The PDK used here is ASAP7 with modified .lib files: the timing, capacitance and power values were changed, while the .lef, .gds and wire RC files are unchanged. All results below are for the modified .lib, and differ from what the original PDK gives.

[config.mk]
export PLATFORM = asap7
export DESIGN_NAME = seg_num_formatter
export DESIGN_NICKNAME = d
export VERILOG_FILES = /design/src/rtl/seg_num_formatter.sv
export SDC_FILE = /design/constraint.sdc
export NUM_CORES = 1
export LEC_CHECK = 0
export ABC_CLOCK_PERIOD_IN_PS = 550
export BC_NLDM_LIB_FILES = /design/modified/asap7sc7p5t_AO_RVT_FF_nldm_211120.lib /design/modified/asap7sc7p5t_INVBUF_RVT_FF_nldm_220122.lib /design/modified/asap7sc7p5t_OA_RVT_FF_nldm_211120.lib /design/modified/asap7sc7p5t_SIMPLE_RVT_FF_nldm_211120.lib /design/modified/asap7sc7p5t_SEQ_RVT_FF_nldm_220123.lib
export CORE_MARGIN = 1
export CORE_UTILIZATION = 67
export CORNER = BC
export DETAILED_ROUTE_END_ITERATION = 8
export DONT_BUFFER_PORTS = 1
export GPL_TIMING_DRIVEN = 1
export PLACE_DENSITY = 0.95
export SLEW_MARGIN = 5
export SYNTH_ARGS = -nofsm -noshare
export SYNTH_HDL_FRONTEND = slang
export SYNTH_SLANG_ARGS = --single-unit
[constraint.sdc]
# times in ps, capacitances in fF
create_clock -name clk -period 550 [get_ports clk]
set_input_delay 0 -clock clk [delete_from_list [all_inputs] [get_ports clk]]
set_output_delay 0 -clock clk [all_outputs]
set_load 2 [all_outputs]
[src/rtl/seg_num_formatter.sv]
// Sequential signed-binary to 8-digit display formatter (shift-add-3) with sign, dot,
// leading-zero blanking and error pattern; all display outputs commit on one edge.
module seg_num_formatter #(
    parameter int DATA_W = 28
) (
    input  logic              clk,
    input  logic              rst_n,
    input  logic              req,
    input  logic [DATA_W-1:0] value,
    input  logic              err_in,
    input  logic              dot_valid,
    input  logic [2:0]        dot_pos,
    output logic              busy,
    output logic              done,
    output logic [4:0]        seg_data_1,
    output logic [4:0]        seg_data_2,
    output logic [4:0]        seg_data_3,
    output logic [4:0]        seg_data_4,
    output logic [4:0]        seg_data_5,
    output logic [4:0]        seg_data_6,
    output logic [4:0]        seg_data_7,
    output logic [4:0]        seg_data_8,
    output logic [7:0]        seg_data_en,
    output logic [7:0]        seg_dot_en
);
    typedef enum logic [2:0] {IDLE, ABS, CONV, FORMAT, COMMIT} state_t;
    localparam int          CNT_W   = $clog2(DATA_W + 1);
    localparam logic [4:0]  C_MINUS = 5'd12;
    localparam logic [4:0]  C_ERR   = 5'd15;
    localparam logic [4:0]  C_BLANK = 5'd16;

    state_t                 state_q, state_d;
    logic [DATA_W-1:0]      val_q, val_d, mag_q, mag_d, mag_abs;
    logic [31:0]            bcd_q, bcd_d, bcd_next, mag_ext;
    logic [DATA_W-1:0]      mag_next;
    logic [CNT_W-1:0]       cnt_q, cnt_d;
    logic                   dot_valid_q, dot_valid_d, neg_q, neg_d, err_q, err_d;
    logic [2:0]             dot_pos_q, dot_pos_d, msd, keep, sign_idx;
    logic [7:0][4:0]        stage_seg_q, stage_seg_d, seg_q, seg_d;
    logic [7:0]             stage_en_q, stage_en_d, stage_dot_q, stage_dot_d;
    logic [7:0]             en_q, en_d, dot_q, dot_d;
    logic                   busy_q, busy_d, done_q, done_d;

    function automatic logic [31:0] add3(input logic [31:0] b);
        logic [31:0] r;
        r = b;
        for (int i = 0; i < 8; i++)
            if (r[4*i +: 4] >= 4'd5) r[4*i +: 4] = r[4*i +: 4] + 4'd3;
        return r;
    endfunction

    // NOTE: every signal written here gets a default first, so no path can infer a latch.
    always_comb begin
        state_d     = state_q;
        val_d       = val_q;
        mag_d       = mag_q;
        bcd_d       = bcd_q;
        cnt_d       = cnt_q;
        dot_valid_d = dot_valid_q;
        dot_pos_d   = dot_pos_q;
        neg_d       = neg_q;
        err_d       = err_q;
        stage_seg_d = stage_seg_q;
        stage_en_d  = stage_en_q;
        stage_dot_d = stage_dot_q;
        seg_d       = seg_q;
        en_d        = en_q;
        dot_d       = dot_q;
        busy_d      = busy_q;
        done_d      = 1'b0;

        mag_abs = val_q[DATA_W-1] ? ({DATA_W{1'b0}} - val_q) : val_q;
        mag_ext = 32'(mag_abs);
        {bcd_next, mag_next} = {add3(bcd_q), mag_q} << 1;

        msd = 3'd0;
        for (int i = 0; i < 8; i++)
            if (bcd_q[4*i +: 4] != 4'd0) msd = 3'(i);
        keep     = (dot_valid_q && dot_pos_q > msd) ? dot_pos_q : msd;
        sign_idx = keep + 3'd1;

        case (state_q)
            IDLE: if (req) begin
                val_d       = value;
                err_d       = err_in;
                dot_valid_d = dot_valid;
                dot_pos_d   = dot_pos;
                busy_d      = 1'b1;
                state_d     = err_in ? COMMIT : ABS;
            end
            ABS: begin
                neg_d = val_q[DATA_W-1];
                if (mag_ext > 32'd99999999 ||
                    (val_q[DATA_W-1] && mag_ext > 32'd9999999) ||
                    (val_q[DATA_W-1] && dot_valid_q && dot_pos_q == 3'd7)) begin
                    err_d   = 1'b1;
                    state_d = COMMIT;
                end else begin
                    // First iteration folded in: with a cleared BCD register add-3 is a no-op,
                    // so it reduces to shifting the magnitude MSB into the BCD LSB.
                    bcd_d   = 32'(mag_abs[DATA_W-1]);
                    mag_d   = mag_abs << 1;
                    cnt_d   = CNT_W'(DATA_W - 1);
                    state_d = CONV;
                end
            end
            CONV: begin
                bcd_d = bcd_next;
                mag_d = mag_next;
                cnt_d = cnt_q - 1'b1;
                if (cnt_q == CNT_W'(1)) state_d = FORMAT;
            end
            FORMAT: begin
                for (int i = 0; i < 8; i++) begin
                    if (i <= int'(keep)) begin
                        stage_seg_d[i] = {1'b0, bcd_q[4*i +: 4]};
                        stage_en_d[i]  = 1'b1;
                    end else begin
                        stage_seg_d[i] = C_BLANK;
                        stage_en_d[i]  = 1'b0;
                    end
                end
                if (neg_q) begin
                    stage_seg_d[sign_idx] = C_MINUS;
                    stage_en_d[sign_idx]  = 1'b1;
                end
                stage_dot_d = dot_valid_q ? (8'b1 << dot_pos_q) : 8'h00;
                state_d     = COMMIT;
            end
            COMMIT: begin
                if (err_q) begin
                    seg_d = {{7{C_BLANK}}, C_ERR};
                    en_d  = 8'h01;
                    dot_d = 8'h00;
                end else begin
                    seg_d = stage_seg_q;
                    en_d  = stage_en_q;
                    dot_d = stage_dot_q;
                end
                done_d  = 1'b1;
                busy_d  = 1'b0;
                state_d = IDLE;
            end
            default: state_d = IDLE;
        endcase
    end

    // NOTE: sequential state uses non-blocking assignments so every flop samples pre-edge values.
    always_ff @(posedge clk or negedge rst_n) begin
        if (!rst_n) begin
            state_q     <= IDLE;
            val_q       <= '0;
            mag_q       <= '0;
            bcd_q       <= '0;
            cnt_q       <= '0;
            dot_valid_q <= 1'b0;
            dot_pos_q   <= '0;
            neg_q       <= 1'b0;
            err_q       <= 1'b0;
            stage_seg_q <= {8{C_BLANK}};
            stage_en_q  <= '0;
            stage_dot_q <= '0;
            seg_q       <= {8{C_BLANK}};
            en_q        <= '0;
            dot_q       <= '0;
            busy_q      <= 1'b0;
            done_q      <= 1'b0;
        end else begin
            state_q     <= state_d;
            val_q       <= val_d;
            mag_q       <= mag_d;
            bcd_q       <= bcd_d;
            cnt_q       <= cnt_d;
            dot_valid_q <= dot_valid_d;
            dot_pos_q   <= dot_pos_d;
            neg_q       <= neg_d;
            err_q       <= err_d;
            stage_seg_q <= stage_seg_d;
            stage_en_q  <= stage_en_d;
            stage_dot_q <= stage_dot_d;
            seg_q       <= seg_d;
            en_q        <= en_d;
            dot_q       <= dot_d;
            busy_q      <= busy_d;
            done_q      <= done_d;
        end
    end

    assign busy        = busy_q;
    assign done        = done_q;
    assign seg_data_1  = seg_q[0];
    assign seg_data_2  = seg_q[1];
    assign seg_data_3  = seg_q[2];
    assign seg_data_4  = seg_q[3];
    assign seg_data_5  = seg_q[4];
    assign seg_data_6  = seg_q[5];
    assign seg_data_7  = seg_q[6];
    assign seg_data_8  = seg_q[7];
    assign seg_data_en = en_q;
    assign seg_dot_en  = dot_q;
endmodule

[asap7_excerpts/config.mk]
# Some lines of asap7/config.mk
# A value set with ?= is a default, which the design's own settings replace.
export DONT_USE_CELLS          = *x1p*_ASAP7* *xp*_ASAP7*
export DONT_USE_CELLS          += SDF* ICG*
export IO_PLACER_H             ?= M4
export IO_PLACER_V             ?= M5
export MIN_ROUTING_LAYER       ?= M2
export MIN_CLK_ROUTING_LAYER   ?= M4
export MAX_ROUTING_LAYER       ?= M7
[asap7_excerpts/tech.lef]
# Some lines of asap7/lef/asap7_tech_1x_201209.lef
LAYER M2
  TYPE ROUTING ;
  DIRECTION HORIZONTAL ;
  WIDTH 0.018 ;
  PITCH 0.045 0.036 ;
END M2
LAYER M3
  TYPE ROUTING ;
  DIRECTION VERTICAL ;
  PITCH 0.036 ;
  WIDTH 0.018 ;
END M3
LAYER M4
  TYPE ROUTING ;
  DIRECTION HORIZONTAL ;
  PITCH 0.048 ;
  WIDTH 0.024 ;
END M4
LAYER M5
  TYPE ROUTING ;
  DIRECTION VERTICAL ;
  PITCH 0.048 ;
  WIDTH 0.024 ;
END M5
LAYER M6
  TYPE ROUTING ;
  DIRECTION HORIZONTAL ;
  PITCH 0.064 ;
  WIDTH 0.032 ;
END M6
LAYER M7
  TYPE ROUTING ;
  DIRECTION VERTICAL ;
  PITCH 0.064 ;
  WIDTH 0.032 ;
  TYPE ROUTING ;
  DIRECTION VERTICAL ;
END M7
# Some lines of asap7/lef/asap7sc7p5t_28_R_1x_220121a.lef
SITE asap7sc7p5t
  CLASS CORE ;
  SIZE 0.054 BY 0.270 ;
END asap7sc7p5t
[asap7_excerpts/setRC.tcl]
# Some lines of asap7/setRC.tcl
# kohm/um and fF/um, for estimates until the routed wires are extracted.
set_layer_rc -layer M2 -resistance 4.62311E-02 -capacitance 1.84542E-01
set_layer_rc -layer M3 -resistance 3.63251E-02 -capacitance 1.53955E-01
set_layer_rc -layer M4 -resistance 2.03083E-02 -capacitance 1.89434E-01
set_layer_rc -layer M5 -resistance 1.93005E-02 -capacitance 1.71593E-01
set_layer_rc -layer M6 -resistance 1.18619E-02 -capacitance 1.76146E-01
set_layer_rc -layer M7 -resistance 1.25311E-02 -capacitance 1.47030E-01
set_wire_rc -signal -resistance 3.23151E-02 -capacitance 1.73323E-01
set_wire_rc -clock -resistance 5.13971E-02 -capacitance 1.44549E-01
[asap7_excerpts/modified/cells.lib]
/* modified .lib: these are not the original PDK's values */
/* An excerpt, not the whole library; the values are the modified ones that the flow read. Cells:
   for some kinds of gate, the type with the most instances after synthesis of the first run. It
   also covers part of the worst setup path after synthesis of the first run. Some of that path's
   arcs have their delay table, with only the index points near the path's slews and loads. Where
   several tables fit an arc's edges, the slowest sets its delay; tables that set no delay on this
   path are left out. The other tables are samples, cut to their first index points. Units and
   nominal conditions, the same in each file, are given once. Other cells, attributes and tables are
   omitted. */
/* /design/modified/asap7sc7p5t_AO_RVT_FF_nldm_211120.lib (modified) */
library (asap7sc7p5t_AO_RVT_FF_nldm_211120) {
  delay_model : table_lookup;
  capacitive_load_unit (1,ff);
  leakage_power_unit : "1pW";
  time_unit : "1ps";
  voltage_unit : "1V";
  nom_voltage : 0.77;
  lu_table_template (delay_template_7x7_x1) {
    variable_1 : input_net_transition;
    variable_2 : total_output_net_capacitance;
  }
  power_lut_template (power_template_7x7_x1) {
    variable_1 : input_transition_time;
    variable_2 : total_output_net_capacitance;
  }
  cell (AO21x1_ASAP7_75t_R) {
    area : 0.08748;
    leakage_power () {
      value : 63.1516;
    }
    pin (Y) {
      direction : output;
      function : "(A1 * A2) + (B)";
      internal_power () {
        related_pin : "B";
        when : "(!A1 * !A2)";
        rise_power (power_template_7x7_x1) {
          index_1 ("5, 10");
          index_2 ("0.72, 1.44, 2.88");
          values ( \
            "0.0971591, 0.10173, 0.105694", \
            "0.092494, 0.0962551, 0.100358" \
          );
        }
      }
    }
    pin (A1) {
      direction : input;
      capacitance : 0.77501;
    }
    pin (A2) {
      direction : input;
      capacitance : 0.792716;
    }
    pin (B) {
      direction : input;
      capacitance : 0.793079;
    }
  }
  cell (AOI22x1_ASAP7_75t_R) {
    area : 0.1458;
    pin (Y) {
      direction : output;
      function : "(!A1 * !B1) + (!A1 * !B2) + (!A2 * !B1) + (!A2 * !B2)";
      timing () {
        related_pin : "B2";
        timing_sense : negative_unate;
        timing_type : combinational;
        when : "(!A1 * A2 * B1)";
        cell_rise (delay_template_7x7_x1) {
          index_1 ("10, 20");
          index_2 ("0.72, 1.44");
          values ( \
            "10.6505, 12.7178", \
            "12.5589, 14.953" \
          );
        }
      }
    }
    pin (A1) {
      direction : input;
      capacitance : 1.49864;
    }
    pin (A2) {
      direction : input;
      capacitance : 1.6687;
    }
    pin (B1) {
      direction : input;
      capacitance : 1.37899;
    }
    pin (B2) {
      direction : input;
      capacitance : 1.5607;
    }
  }
}
/* /design/modified/asap7sc7p5t_INVBUF_RVT_FF_nldm_220122.lib (modified) */
library (asap7sc7p5t_INVBUF_RVT_FF_nldm_211120) {
  lu_table_template (delay_template_7x7_x1) {
    variable_1 : input_net_transition;
    variable_2 : total_output_net_capacitance;
  }
  power_lut_template (power_template_7x7_x1) {
    variable_1 : input_transition_time;
    variable_2 : total_output_net_capacitance;
  }
  cell (BUFx12f_ASAP7_75t_R) {
    area : 0.26244;
    pin (Y) {
      direction : output;
      function : "A";
      timing () {
        related_pin : "A";
        timing_sense : positive_unate;
        timing_type : combinational;
        cell_rise (delay_template_7x7_x1) {
          index_1 ("10, 20");
          index_2 ("5.76, 11.52, 23.04");
          values ( \
            "13.1572, 14.9939, 18.1739", \
            "15.6205, 17.4785, 20.6719" \
          );
        }
      }
    }
    pin (A) {
      direction : input;
      capacitance : 2.41963;
    }
  }
  cell (BUFx2_ASAP7_75t_R) {
    area : 0.0729;
    leakage_power () {
      value : 76.5412;
    }
    pin (Y) {
      direction : output;
      function : "A";
      internal_power () {
        related_pin : "A";
        rise_power (power_template_7x7_x1) {
          index_1 ("5, 10");
          index_2 ("1.44, 2.88");
          values ( \
            "0.171233, 0.179048", \
            "0.166108, 0.172912" \
          );
        }
      }
    }
    pin (A) {
      direction : input;
      capacitance : 0.536649;
    }
  }
  cell (INVx1_ASAP7_75t_R) {
    area : 0.04374;
    leakage_power () {
      value : 23.4837;
    }
    pin (Y) {
      direction : output;
      function : "!A";
      timing () {
        related_pin : "A";
        timing_sense : negative_unate;
        timing_type : combinational;
        cell_rise (delay_template_7x7_x1) {
          index_1 ("5, 10");
          index_2 ("0.72, 1.44, 2.88");
          values ( \
            "3.80956, 5.2581, 8.09456", \
            "4.89367, 6.49158, 9.31527" \
          );
        }
      }
    }
    pin (A) {
      direction : input;
      capacitance : 0.635856;
    }
  }
}
/* /design/modified/asap7sc7p5t_OA_RVT_FF_nldm_211120.lib (modified) */
library (asap7sc7p5t_OA_RVT_FF_nldm_211120) {
  lu_table_template (delay_template_7x7_x1) {
    variable_1 : input_net_transition;
    variable_2 : total_output_net_capacitance;
  }
  cell (OAI21x1_ASAP7_75t_R) {
    area : 0.11664;
    leakage_power () {
      value : 120.878;
    }
    pin (Y) {
      direction : output;
      function : "(!A1 * !A2) + (!B)";
      timing () {
        related_pin : "A1";
        timing_sense : negative_unate;
        timing_type : combinational;
        cell_rise (delay_template_7x7_x1) {
          index_1 ("5, 10, 20");
          index_2 ("0.72, 1.44, 2.88");
          values ( \
            "6.93793, 8.68144, 12.0548", \
            "8.30786, 10.024, 13.4077", \
            "10.5941, 12.7168, 16.3413" \
          );
        }
      }
    }
    pin (A1) {
      direction : input;
      capacitance : 1.66054;
    }
    pin (A2) {
      direction : input;
      capacitance : 1.44575;
    }
    pin (B) {
      direction : input;
      capacitance : 1.84771;
    }
  }
}
/* /design/modified/asap7sc7p5t_SIMPLE_RVT_FF_nldm_211120.lib (modified) */
library (asap7sc7p5t_SIMPLE_RVT_FF_nldm_250407) {
  lu_table_template (delay_template_7x7) {
    variable_1 : input_net_transition;
    variable_2 : total_output_net_capacitance;
  }
  cell (AND3x1_ASAP7_75t_R) {
    area : 0.08748;
    cell_leakage_power : 70.2857;
    leakage_power () {
      value : 70.2857;
    }
    pin (Y) {
      direction : output;
      function : "(A * B * C)";
      timing () {
        related_pin : "A";
        timing_sense : positive_unate;
        timing_type : combinational;
        cell_rise (delay_template_7x7) {
          index_1 ("5, 10");
          index_2 ("1.44, 2.88");
          values ( \
            "11.7435, 14.5469", \
            "12.5396, 15.3387" \
          );
        }
      }
    }
    pin (A) {
      direction : input;
      capacitance : 0.842785;
    }
    pin (B) {
      direction : input;
      capacitance : 0.790057;
    }
    pin (C) {
      direction : input;
      capacitance : 0.832588;
    }
  }
  cell (NAND2x1_ASAP7_75t_R) {
    area : 0.08748;
    cell_leakage_power : 94.9296;
    leakage_power () {
      value : 94.9296;
    }
    pin (Y) {
      direction : output;
      function : "(!A) + (!B)";
      timing () {
        related_pin : "A";
        timing_sense : negative_unate;
        timing_type : combinational;
        cell_rise (delay_template_7x7) {
          index_1 ("5, 10");
          index_2 ("0.72, 1.44, 2.88");
          values ( \
            "7.59984, 9.56206, 13.3763", \
            "9.2061, 11.18, 15.0203" \
          );
        }
      }
    }
    pin (A) {
      direction : input;
      capacitance : 1.08977;
    }
    pin (B) {
      direction : input;
      capacitance : 1.09136;
    }
  }
  cell (NOR2x1_ASAP7_75t_R) {
    area : 0.08748;
    cell_leakage_power : 52.7538;
    leakage_power () {
      value : 52.7538;
    }
    pin (Y) {
      direction : output;
      function : "(!A * !B)";
      timing () {
        related_pin : "A";
        timing_sense : negative_unate;
        timing_type : combinational;
        cell_rise (delay_template_7x7) {
          index_1 ("5, 10");
          index_2 ("0.72, 1.44");
          values ( \
            "4.11866, 5.26536", \
            "4.85846, 6.04176" \
          );
        }
      }
    }
    pin (A) {
      direction : input;
      capacitance : 1.00228;
    }
    pin (B) {
      direction : input;
      capacitance : 1.01585;
    }
  }
  cell (OR3x1_ASAP7_75t_R) {
    area : 0.08748;
    cell_leakage_power : 72.8067;
    leakage_power () {
      value : 72.8067;
    }
    pin (Y) {
      direction : output;
      function : "(A) + (B) + (C)";
      timing () {
        related_pin : "A";
        timing_sense : positive_unate;
        timing_type : combinational;
        cell_rise (delay_template_7x7) {
          index_1 ("5, 10");
          index_2 ("0.72, 1.44");
          values ( \
            "6.39074, 7.7223", \
            "7.29101, 8.62426" \
          );
        }
      }
    }
    pin (A) {
      direction : input;
      capacitance : 0.77136;
    }
    pin (B) {
      direction : input;
      capacitance : 0.723561;
    }
    pin (C) {
      direction : input;
      capacitance : 0.762596;
    }
  }
  cell (TIEHIx1_ASAP7_75t_R) {
    area : 0.04374;
    cell_leakage_power : 1.01187;
    leakage_power () {
      value : 1.01187;
    }
    pin (H) {
      direction : output;
      function : "1";
    }
  }
  cell (XNOR2x2_ASAP7_75t_R) {
    area : 0.16038;
    cell_leakage_power : 131.21;
    leakage_power () {
      value : 131.21;
    }
    pin (Y) {
      direction : output;
      function : "(A * B) + (!A * !B)";
      timing () {
        related_pin : "B";
        timing_sense : non_unate;
        timing_type : combinational;
        cell_rise (delay_template_7x7) {
          index_1 ("5, 10, 20");
          index_2 ("1.44, 2.88");
          values ( \
            "18.8608, 20.9748", \
            "20.2256, 22.3331", \
            "22.6755, 24.7817" \
          );
        }
      }
    }
    pin (A) {
      direction : input;
      capacitance : 1.0606;
    }
    pin (B) {
      direction : input;
      capacitance : 0.994053;
    }
  }
}
/* /design/modified/asap7sc7p5t_SEQ_RVT_FF_nldm_220123.lib (modified) */
library (asap7sc7p5t_SEQ_RVT_FF_nldm_220123) {
  lu_table_template (delay_template_7x7) {
    variable_1 : input_net_transition;
    variable_2 : total_output_net_capacitance;
  }
  power_lut_template (passive_power_template_7x1) {
    variable_1 : input_transition_time;
  }
  cell (DFFASRHQNx1_ASAP7_75t_R) {
    area : 0.37908;
    leakage_power () {
      value : 133.47;
    }
    pin (QN) {
      direction : output;
      function : "IQN";
      timing () {
        related_pin : "CLK";
        timing_sense : non_unate;
        timing_type : rising_edge;
        cell_rise (delay_template_7x7) {
          index_1 ("5, 10");
          index_2 ("0.72, 1.44, 2.88");
          values ( \
            "36.205, 39.6663, 45.3793", \
            "37.6898, 41.161, 46.8767" \
          );
        }
      }
    }
    pin (CLK) {
      direction : input;
      capacitance : 0.548436;
      internal_power () {
        when : "(!D * !RESETN * !SETN * !QN)";
        rise_power (passive_power_template_7x1) {
          index_1 ("5, 10, 20");
          values ( \
            "0.22746, 0.224169, 0.220981" \
          );
        }
      }
    }
    pin (D) {
      direction : input;
      capacitance : 0.679538;
    }
    pin (RESETN) {
      direction : input;
      capacitance : 0.875171;
    }
    pin (SETN) {
      direction : input;
      capacitance : 1.26926;
    }
    ff (IQN,IQNN) {
      clear : "!SETN";
      clocked_on : "CLK";
      next_state : "!D";
      preset : "!RESETN";
    }
  }
}
The following results are with the modified .lib, not the original.
Use of the excerpt's cells after synthesis of the first run
cells by type
  library cell                   number  area (um2)
  DFFASRHQNx1                    215     81.502
  INVx1                          124     5.424
  BUFx2                          101     7.363
  AO21x1                         88      7.698
  OAI21x1                        54      6.299
  OR3x1                          53      4.636
  NOR2x1                         45      3.937
  AND3x1                         43      3.762
  AOI22x1                        38      5.540
  NAND2x1                        38      3.324
  XNOR2x2                        28      4.491
  BUFx12f                        4       1.050
  TIEHIx1                        1       0.044
  types not in the excerpt (26)  290     34.482
  all cells                      1122    169.551

Cell delays on the worst setup path before layout of the first run
OpenSTA, ideal clock, no wires.

start of the path
  path type = reg2reg
  clock arrival at the launching flip-flop = 0.0 ps

arc by arc
  library cell  arc        transitions   input slew (ps)  fanout  load (fF)  arc delay (ps)
  DFFASRHQNx1   CLK -> QN  rise -> rise  0.0              1       1.24       37.2
  BUFx6f        A -> Y     rise -> rise  16.7             7       6.20       16.2
  AND4x1        B -> Y     rise -> rise  9.7              1       1.24       14.7
  BUFx6f        A -> Y     rise -> rise  8.7              7       9.26       15.7
  BUFx12f       A -> Y     rise -> rise  12.5             10      9.03       14.8
  AND3x1        A -> Y     rise -> rise  8.9              2       2.30       14.0
  AO21x1        A1 -> Y    rise -> rise  11.6             2       2.05       18.7
  XNOR2x2       B -> Y     rise -> rise  16.4             1       0.72       20.8
  AND5x1        E -> Y     rise -> rise  6.5              2       2.58       21.8
  AO31x2        A2 -> Y    rise -> rise  14.4             1       1.23       18.4
  AOI211x1      A2 -> Y    rise -> fall  9.8              2       2.12       20.0
  AOI211x1      C -> Y     fall -> rise  30.6             3       2.79       25.4
  BUFx6f        A -> Y     rise -> rise  37.1             10      10.15      22.1
  BUFx12f       A -> Y     rise -> rise  14.2             10      14.45      16.8
  AOI21x1       A1 -> Y    rise -> fall  12.1             1       1.56       10.7
  AOI22x1       B2 -> Y    fall -> rise  17.9             1       0.68       12.0

end of the path
  data arrival time = 299.4 ps
  data required time = 534.5 ps
  path slack = 235.1 ps

The following results are with the modified .lib, not the original.
==> results of run 1 <==
cell usage in the layout (no fill, tap or decap), types with 28 or more instances in the layout:
cell / instances
AND4x1: 39
AND3x1: 43
DFFASRHQNx1: 215
BUFx2: 236
AOI22x1: 38
AND2x2: 29
OAI21x1: 54
INVx1: 123
NAND2x1: 38
AOI21x1: 53
OR3x1: 53
XNOR2x2: 28
AO21x1: 88
NOR2x1: 44
TIEHIx1: 215
critical path: cells and delay by family, from the launching register on:
family | cells | cell delay, ps
AO/OA/AOI/OAI | 5 | 109
XOR/XNOR | 1 | 28
buffers and inverters | 2 | 95
flip-flops | 1 | 101
AND/OR/NAND/NOR | 2 | 68
flip-flops by register name, summed over array words and instances (netlist names), 5 cells and up:
name and count:
bcd_q 32, cnt_q 5, mag_q 27, seg_data_1 5, seg_data_2 5, seg_data_3 5
seg_data_4 5, seg_data_5 5, seg_data_6 5, seg_data_7 5, seg_data_8 5, seg_data_en 8
seg_dot_en 8, stage_dot_q 8, stage_en_q 8, stage_seg_q 40, val_q 28
metal layers:
metal,share of wire [%],GRT usage (%),vias up
M4,13,2.65,217
M3,53,31.5,1397
M1,-,-,4359
M7,0.10,0.159,-
M5,6.2,5.79,4
M2,27,30.3,6750
M6,0,0.0194,4
worst min path at each step:
stage                                      to  slack, ps  cells after the start
global route             val_q[1]$_DFFE_PN0P_        0.5                      7
finish                   cnt_q[3]$_DFFE_PN0P_          2                      7
floorplan           seg_data_1[4]$_DFFE_PN1P_        -25                      0
CTS                      val_q[2]$_DFFE_PN0P_       0.08                      7
global placement         val_q[7]$_DFFE_PN0P_         -8                      0
detailed placement       val_q[9]$_DFFE_PN0P_         -9                      0
through the flow:
| stage | hold slack (ps) | worst slack, ps | util (%) | instances | area [um^2] |
|---|---|---|---|---|---|
| finish | 1.95 | 107 | 79.4 | 1626 | 197 |
| global route | 0.539 | 104 | 79.4 | 1626 | 197 |
| CTS | 0.0842 | 134 | 79.4 | 1625 | 197 |
| detailed placement | -8.62 | 138 | 70.0 | 1345 | 174 |
| global placement | -8.37 | 140 | 69.8 | 1344 | 174 |
| floorplan | -25.3 | 235 | - | 1336 | 179 |
cells by family (layout without fill, tap and decap cells):
family                 after synthesis  in the layout
flip-flops                         215            215
other                                1            215
AND/OR/NAND/NOR                    291            291
AO/OA/AOI/OAI                      338            338
buffers and inverters              239            413
XOR/XNOR                            38             38
final cells by class:
class / count / area (um^2)
fillers: 864 / 51.1
well taps: 116 / 3.38
inverters: 125 / 5.50
tie cells: 215 / 9.40
flip-flops and latches: 215 / 81.5
multi-input cells: 667 / 72.9
clock buffers: 41 / 6.02
repair buffers: 243 / 18.4
clock inverters: 4 / 0.335
power groups by stage:
stage / Clock, uW / Sequential (uW) / Combinational (uW)
after floorplan: 0 / 713 / 1230
after global placement: 0 / 848 / 1130
after detailed placement: 0 / 853 / 1150
after CTS: 428 / 847 / 1290
after global routing: 452 / 873 / 1400
final: 433 / 865 / 1360
==> results.md, run 1 <==
- Status: finished, violations left
- Failing checks: max-slew violations
- Routed wire length: 3870 um
- Clock insertion delay at the later pin of the skew report: 73 ps
- Pint: 1300 uW
- Synth top area share: 48.1%
- Grt ovf: 0
- Area Overhead vs Synth: 16.5%
- Crit end category: register
- Setup crit end: cnt_q[0]$_DFFE_PN0P_
- Hold Path Class: input pin to asynchronous set/reset pin
- Setup TNS: 0 ps
- Compound-Gate Fraction of Synth Area: 23.8%
- Peak supply drop: 6.13 mV
- CTS hold repair buffers: 235
- Fin. Hold Viols: 0
- Final Cycle Share: 80.6%
- Total Routing Usage GR: 14.4%
- Worst setup path class: register to register
- Vias: 12700
- Async set-reset flop share out of synthesis: 100%
- Unrepaired setup endpoints after global routing: false
- Ranking of synthesized cells by area: DFFASRHQNx1 48%, AO21x1 4.5%, BUFx2 4.3%
- # setup viols final: 0
- Area leader, netlist: DFFASRHQNx1
- CP dominant cell by count: AOI211x1
- Crit path max fanout: 29
- WL/cell: 2.38 um
- Synth Flop Type: DFFASRHQNx1
- CP Launch Point: val_q[27]$_DFFE_PN0P_
- First-pass GRT wire length: 6050 um
- Reg2Reg Setup Slack: 107 ps
- Fmax: 2.26 GHz
- Ports: 94
- Most frequent cell after synthesis: DFFASRHQNx1
- Slowest stage delay, CP: 101 ps
- CTS tree: built
- Commonest cells post-synth: 215 x DFFASRHQNx1, 124 x INVx1, 101 x BUFx2
- Vias/cell: 7.83
- Number of I/O port buffers: 0
- Seq pwr share: 32.5%
- CTS Buffer Depth: 3
- Setup Fix Bufs, Post-CTS: 0
- Clock share of power: 16.3%
- M4 WL: 500 um
- # H-tree levels: 1
- Largest net degree at the start of global routing: 186
- Main combinational cell family by area after synthesis: compound AO/OA/AOI/OAI gates
- Ant diodes: 0
- Leak: 0.0825 uW
- CP Data Required Time: 606 ps
- Slew Limit Fails: 137
- Worst-path clk slew: 14 ps
- Layout Nets: 1530
- XOR/XNOR Fraction of Synth Area: 3.60%
- Total core area: 249 um^2
- DRC viols: 0
- Root Driver: BUFx4
- CTS buffer count: 27
- WL M2: 1060 um
- Sequential share of the synthesized area: 48.1%
- Final ANT Viol Nets: 0
- Clock sink total: 215
- Die width: 17.9 um
- Worst slew margin: -85.6%
- Synth Warn #: 1
- Simple-gate portion of the synthesized area: 15.6%
- Worst Setup Start Kind: register
- R2R cell count: 10
- CP cell instances: BUFx3 > AO21x1 > XOR2x2 > AND5x1 > AO31x2 > AOI211x1 > AOI211x1 > NOR2x1 > INVx2 > OA21x2
- Initial drt markers: 346
- Pwr Total: 2660 uW
- DP Wirelength: 2040 um
- Switching pwr: 1360 uW
- Adder-Cell Fraction of Synth Area: 0%
- TritonRoute pass-1 iters: 4
- Clock period minus final worst setup slack: 443 ps
- Post-Syn Area per Cell: 0.151 um^2
- Syn Inst Count: 1122
- Vias in the first global route: 11500
- Switching part of the total power: 51.0%
- Post-synthesis cell type count: 39
- Power per cell area: 13500 mW/mm^2
- Synth Cell Area: 170 um^2
- Reg-to-Reg End: cnt_q[0]$_DFFE_PN0P_
- Reg2reg start: val_q[27]$_DFFE_PN0P_
- Crit path arrival time: 499 ps
- Starting density of the core: 68.2%
- Comb power frac: 51.2%
- Die Span Y: 17.9 um
- Cts repair resizes: 0
- Setup Skew: 6.07 ps
- RePlAce Congestion: 0.566
- Least-Margin Pin Slew: 594 ps
- FP Rows: 58
- #FFs+latches synth: 215
- M3 wire len: 2060 um
- Slowest CP cell: DFFASRHQNx1
- Die Footprint: 321 um^2
- Max-Cap Viols: 0
- Share of post-route cells with drive strength above 1: 29.3%
Note: power is estimated with default switching activity, not from simulation.
==> run 2, diff against run 1 <==
--- a/config.mk
+++ b/config.mk
@@ -5,15 +5,15 @@
 export SDC_FILE = /design/constraint.sdc
 export NUM_CORES = 1
 export LEC_CHECK = 0
-export ABC_CLOCK_PERIOD_IN_PS = 550
+export ABC_CLOCK_PERIOD_IN_PS = 432
 export BC_NLDM_LIB_FILES = /design/modified/asap7sc7p5t_AO_RVT_FF_nldm_211120.lib /design/modified/asap7sc7p5t_INVBUF_RVT_FF_nldm_220122.lib /design/modified/asap7sc7p5t_OA_RVT_FF_nldm_211120.lib /design/modified/asap7sc7p5t_SIMPLE_RVT_FF_nldm_211120.lib /design/modified/asap7sc7p5t_SEQ_RVT_FF_nldm_220123.lib
 export CORE_MARGIN = 1
-export CORE_UTILIZATION = 67
+export CORE_UTILIZATION = 64
 export CORNER = BC
 export DETAILED_ROUTE_END_ITERATION = 8
 export DONT_BUFFER_PORTS = 1
 export GPL_TIMING_DRIVEN = 1
-export PLACE_DENSITY = 0.95
+export PLACE_DENSITY = 0.92
 export SLEW_MARGIN = 5
 export SYNTH_ARGS = -nofsm -noshare
 export SYNTH_HDL_FRONTEND = slang
==> constraint.sdc (replaced) <==
# times in ps, capacitances in fF
create_clock -name clk -period 432 [get_ports clk]
set_input_delay 0 -clock clk [delete_from_list [all_inputs] [get_ports clk]]
set_output_delay 0 -clock clk [all_outputs]
set_load 2 [all_outputs]
The following results are with the modified .lib, not the original.
==> run 2 against run 1 <==
- sequential share of layout area shrank 0.18 points
- fmax grew 7.2%
- non-clock buffer count grew 3
- largest cell class unchanged
- first-iteration DRC count grew 27%
- final cell count grew 0.43%
- flip-flop and latch count is the same
- the run now ends clean
==> results.md, run 2 (same netlist as run 1, synthesis figures left out) <==
- Worst slew margin: 28.2%
- Vias/cell: 7.69
- Clock sink total: 215
- Share of post-route cells with drive strength above 1: 29.5%
- Setup Fix Bufs, Post-CTS: 0
- Least-Margin Pin Slew: 230 ps
- Routed wire length: 3910 um
- Largest regs: stage_seg_q (40), bcd_q (32), val_q (28)
- Reg-to-Reg End: mag_q[13]$_DFFE_PN0P_
- Comb power frac: 51.6%
- Total core area: 258 um^2
- Switching part of the total power: 50.8%
- Largest net degree at the start of global routing: 187
- First-pass GRT wire length: 6060 um
- Fill cells: 945
- DRC viols: 0
- FP Rows: 59
- Fin. Hold Viols: 0
- Peak supply drop: 8.03 mV
- Clock period minus final worst setup slack: 414 ps
- # H-tree levels: 1
- Hold Path Class: input pin to asynchronous set/reset pin
- Layout Nets: 1533
- Worst-path clk slew: 16 ps
- Clock insertion delay at the later pin of the skew report: 73 ps
- Root Driver: BUFx4
- R2R cell count: 11
- Starting density of the core: 65.7%
- Total Routing Usage GR: 13.7%
- Status: finished, final reports clean
- Die width: 18.3 um
- Final ANT Viol Nets: 0
- TritonRoute pass-1 iters: 4
- Max reg flops: 40
- Unrepaired setup endpoints after global routing: false
- Commonest cells after routing, fill and taps aside: 234 x BUFx2, 215 x DFFASRHQNx1, 215 x TIEHIx1
- Ant diodes: 0
- Ports: 94
- Fin util: 76.9%
- CTS tree: built
- Initial drt markers: 441
- Pwr Total: 3410 uW
- Clock share of power: 16.7%
- CP Data Required Time: 486 ps
- WL/cell: 2.39 um
- Vias in the first global route: 11600
- Reg2reg start: val_q[2]$_DFFE_PN0P_
- Die Span Y: 18.3 um
- CTS buffer count: 27
- Pint: 1680 uW
- Die Footprint: 334 um^2
- Seq pwr share: 31.7%
- Max-Cap Viols: 0
- Slew Limit Fails: 0
- # setup viols final: 0
- Power per cell area: 17200 mW/mm^2
- Worst setup path class: register to register
- Worst Setup Start Kind: register
- Fmax: 2.42 GHz
- Crit path max fanout: 47
- Switching pwr: 1730 uW
- Area Overhead vs Synth: 17.0%
- Setup Skew: 7.76 ps
- Final Cycle Share: 95.8%
- RePlAce Congestion: 0.578
- Most flop-heavy register: stage_seg_q
- Reg2Reg Setup Slack: 18 ps
- Most common cell after layout, fill and taps aside: BUFx2
- Grt ovf: 0
- Crit end category: register
- Vias: 12600
- Crit path arrival time: 468 ps
- Cts repair resizes: 0
- Setup TNS: 0 ps
- CTS Buffer Depth: 3
- Number of I/O port buffers: 0
- DP Wirelength: 2080 um
- Leak: 0.0833 uW
[run 2: through the flow]
| step | hold slack (ps) | setup slack (ps) | cell area [um^2] | cells |
|---|---|---|---|---|
| detailed placement | -7.62 | 49.2 | 174 | 1351 |
| global placement | -7.57 | 55.9 | 174 | 1351 |
| floorplan | -25.3 | 117 | 179 | 1336 |
| global route | -0.103 | 17.4 | 198 | 1633 |
| finish | 0.930 | 18.2 | 198 | 1633 |
| CTS | 0.0193 | 43.5 | 198 | 1630 |
[run 2: cell type report]
type                            instances  area (um^2)  area share, %
Inverter                              125         5.50           2.77
Sequential cell                       215         81.5           41.1
Multi-Input combinational cell        667         72.9           36.8
Clock buffer                           45         6.47           3.26
Clock inverter                          2        0.190         0.0955
Timing Repair Buffer                  246         18.9           9.54
Tap cell                              118         3.44           1.73
Tie cell                              215         9.40           4.74
[run 2: worst max-delay path: stages, from the launching register on]
cell and delay [ps]:
DFFASRHQNx1 61, AND4x1 47, AND3x1 25, AO21x1 21, XOR2x2 29, AND5x1 23, AOI211x1 19, AOI211x1 22
AOI211x1 17, BUFx3 57, AO22x1 42, AOI21x1 12
[run 2: routing by layer]
| metal | up-vias | routed length [um] | global-route usage, % |
|---|---|---|---|
| M1 | 4368 | - | - |
| M2 | 6773 | 1100 | 28.0 |
| M6 | 0 | 0 | 0 |
| M3 | 1193 | 2050 | 29.4 |
| M7 | - | 0 | 0 |
| M4 | 231 | 442 | 2.75 |
| M5 | 0 | 308 | 7.03 |
[run 2: worst max-delay path by stage]
stage / to / depth (start not counted) / slack, ps / from
floorplan: mag_q[2]$_DFFE_PN0P_ / 15 / 117 / val_q[1]$_DFFE_PN0P_
global placement: mag_q[17]$_DFFE_PN0P_ / 11 / 56 / val_q[1]$_DFFE_PN0P_
detailed placement: mag_q[17]$_DFFE_PN0P_ / 11 / 49 / val_q[1]$_DFFE_PN0P_
CTS: mag_q[17]$_DFFE_PN0P_ / 11 / 44 / val_q[1]$_DFFE_PN0P_
global route: mag_q[22]$_DFFE_PN0P_ / 11 / 17 / val_q[2]$_DFFE_PN0P_
finish: mag_q[13]$_DFFE_PN0P_ / 11 / 18 / val_q[2]$_DFFE_PN0P_
[run 2: power groups by stage]
stage | clock [uW] | sequential [uW] | combinational [uW]
after floorplan | 0 | 907 | 1560
after global placement | 0 | 1060 | 1470
after detailed placement | 0 | 1070 | 1500
after CTS | 562 | 1060 | 1680
after global routing | 590 | 1090 | 1810
final | 569 | 1080 | 1760
[run 2: what timing repair did]
action,4_1_cts,5_1_grt
endpoints found under the hold margin,250,12
hold buffers,232,2
setup endpoints to repair,0,0
==> run 3, diff against run 2 <==
--- a/config.mk
+++ b/config.mk
@@ -14,6 +14,7 @@
 export DONT_BUFFER_PORTS = 1
 export GPL_TIMING_DRIVEN = 1
 export PLACE_DENSITY = 0.92
+export SETUP_SLACK_MARGIN = 50.0
 export SLEW_MARGIN = 5
 export SYNTH_ARGS = -nofsm -noshare
 export SYNTH_HDL_FRONTEND = slang
The following results are with the modified .lib, not the original.
==> run 3 against run 2 <==
- sequential power about the same
- critical path depth unchanged
- power up 0.71%
- design area up 0.31%
- hold slack better by 1.5 ps
- sequential share of layout area down 0.13 points
- core utilization up 0.24 points
- count of clock-buffer cells in the layout unchanged
- flip-flop and latch count unchanged
==> results.md, run 3 (same netlist as run 1, synthesis figures left out) <==
- Smallest hold slack: 2.48 ps
- # H-tree levels: 1
- M4 WL: 482 um
- Ant diodes: 0
- Crit path max fanout: 47
- CP dominant cell by count: AOI211x1
- Status: finished, final reports clean
- Die width: 18.3 um
- Ports: 94
- Most flop-heavy register: stage_seg_q
- Hold Path Class: input pin to register
- Peak supply drop: 8.09 mV
- Crit end category: register
- Vias in the first global route: 11600
- Fmax: 2.65 GHz
- Worst setup path class: register to register
- Total Routing Usage GR: 13.8%
- CP Data Required Time: 487 ps
- Most common cell after layout, fill and taps aside: BUFx2
- CTS Buffer Depth: 3
- Least-Margin Pin Slew: 237 ps
- DP Wirelength: 2080 um
- FP Rows: 59
- Max-Cap Viols: 0
- Die Span Y: 18.3 um
- Buf/Inv on CP: 1
- First-pass GRT wire length: 6090 um
- Largest regs: stage_seg_q (40), bcd_q (32), val_q (28)
- Starting density of the core: 65.7%
- Final ANT Viol Nets: 0
- Layout Nets: 1539
- Clock sink total: 215
- Share of post-route cells with drive strength above 1: 29.8%
- Worst-path clk slew: 15 ps
- Initial drt markers: 362
- WL/cell: 2.43 um
- Leak: 0.0838 uW
- WL M2: 1090 um
- # setup viols final: 0
- Routed wire length: 3980 um
- Commonest cells after routing, fill and taps aside: 235 x BUFx2, 215 x DFFASRHQNx1, 215 x TIEHIx1
- Slew Limit Fails: 0
- Vias: 12800
- CTS buffer count: 27
- Largest net degree at the start of global routing: 187
- Total core area: 258 um^2
- Area Overhead vs Synth: 17.4%
- Worst slew margin: 25.9%
- Fin. Hold Viols: 0
- Setup TNS: 0 ps
- Slowest stage delay, CP: 58 ps
- M3 wire len: 2050 um
- Slowest CP cell: DFFASRHQNx1
- Grt ovf: 0
- CP cell instances: AND4x2 > AND3x1 > AO21x1 > XOR2x2 > AND5x1 > AOI211x1 > AOI211x1 > AOI211x1 > BUFx8 > AO22x1 > AOI21x1
- Crit path max-delay family: compound AO/OA/AOI/OAI gates
- Clock period minus final worst setup slack: 378 ps
- Vias/cell: 7.78
- DRC viols: 0
- Final Cycle Share: 87.5%
- Root Driver: BUFx4
- Setup Skew: 8.07 ps
- Unrepaired setup endpoints after global routing: false
- RePlAce Congestion: 0.578
- Worst Setup Start Kind: register
- Die Footprint: 334 um^2
- Number of I/O port buffers: 0
- Power per cell area: 17300 mW/mm^2
- Clock insertion delay at the later pin of the skew report: 74 ps
- Crit path arrival time: 433 ps
- TritonRoute pass-1 iters: 4
- CTS tree: built
- Max reg flops: 40
## run 3: worst reg2reg max path, stage delays in order, from the launching register on
cell and delay (ps):
DFFASRHQNx1 58, AND4x2 36, AND3x1 29, AO21x1 22, XOR2x2 29, AND5x1 23
AOI211x1 20, AOI211x1 24, AOI211x1 20, BUFx8 42, AO22x1 43, AOI21x1 15
## run 3: repair_timing
| action | 4_1_cts | 5_1_grt |
|---|---|---|
| pin swaps | 0 | 0 |
| setup endpoints to repair | 6 | 52 |
| resized for setup | 2 | 4 |
| hold buffers | 232 | 3 |
| hold endpoints to repair | 250 | 14 |
| setup buffers | 0 | 5 |
## run 3: routing by layer
layer | up-vias | track usage (%) | share of wire, %
M7 | - | 0 | 0
M6 | 0 | 0 | 0
M5 | 0 | 7.97 | 8.9
M4 | 251 | 2.72 | 12
M3 | 1335 | 29.1 | 51
M2 | 6788 | 28.2 | 27
M1 | 4379 | - | -
## run 3: layout make-up
| cell class | count | area [um^2] |
|---|---|---|
| Tie cell | 215 | 9.40 |
| Clock buffer | 45 | 6.47 |
| Multi-Input combinational cell | 667 | 73.0 |
| Sequential cell | 215 | 81.5 |
| Clock inverter | 2 | 0.190 |
| Tap cell | 118 | 3.44 |
| Timing Repair Buffer | 252 | 19.5 |
| Inverter | 125 | 5.50 |
| Fill cell | 949 | 59.1 |
## run 3: worst paths after layout
path                       slack, ps                  startpoint  depth (start not counted)                     endpoint
max reg2reg                       54        val_q[3]$_DFFE_PN0P_                         11        mag_q[25]$_DFFE_PN0P_
min reg2reg                       36  stage_seg_q[4]$_DFFE_PN1P_                          1   stage_seg_q[4]$_DFFE_PN1P_
max                               54        val_q[3]$_DFFE_PN0P_                         11        mag_q[25]$_DFFE_PN0P_
max in group asynchronous        269                       rst_n                          9  stage_seg_q[39]$_DFFE_PN1P_
min                                2                    value[2]                          7         val_q[2]$_DFFE_PN0P_
min in group asynchronous         11                       rst_n                          8        bcd_q[19]$_DFFE_PN0P_
## run 3: report_power, final
| group | internal [uW] | switching (uW) |
|---|---|---|
| sequential | 705 | 374 |
| combinational | 701 | 1080 |
| clock | 280 | 290 |
## run 3: stage by stage
stage                     instances  util (%)  setup WS [ps]  area [um^2]  power, uW
after floorplan                1336         -            117          179       2470
after global placement         1351      67.5           55.9          174       2530
after detailed placement       1351      67.5           49.2          174       2570
after CTS                      1630      76.7           54.5          198       3300
after global routing           1639      77.1           53.8          199       3510
final                          1639      77.1           54.0          199       3430
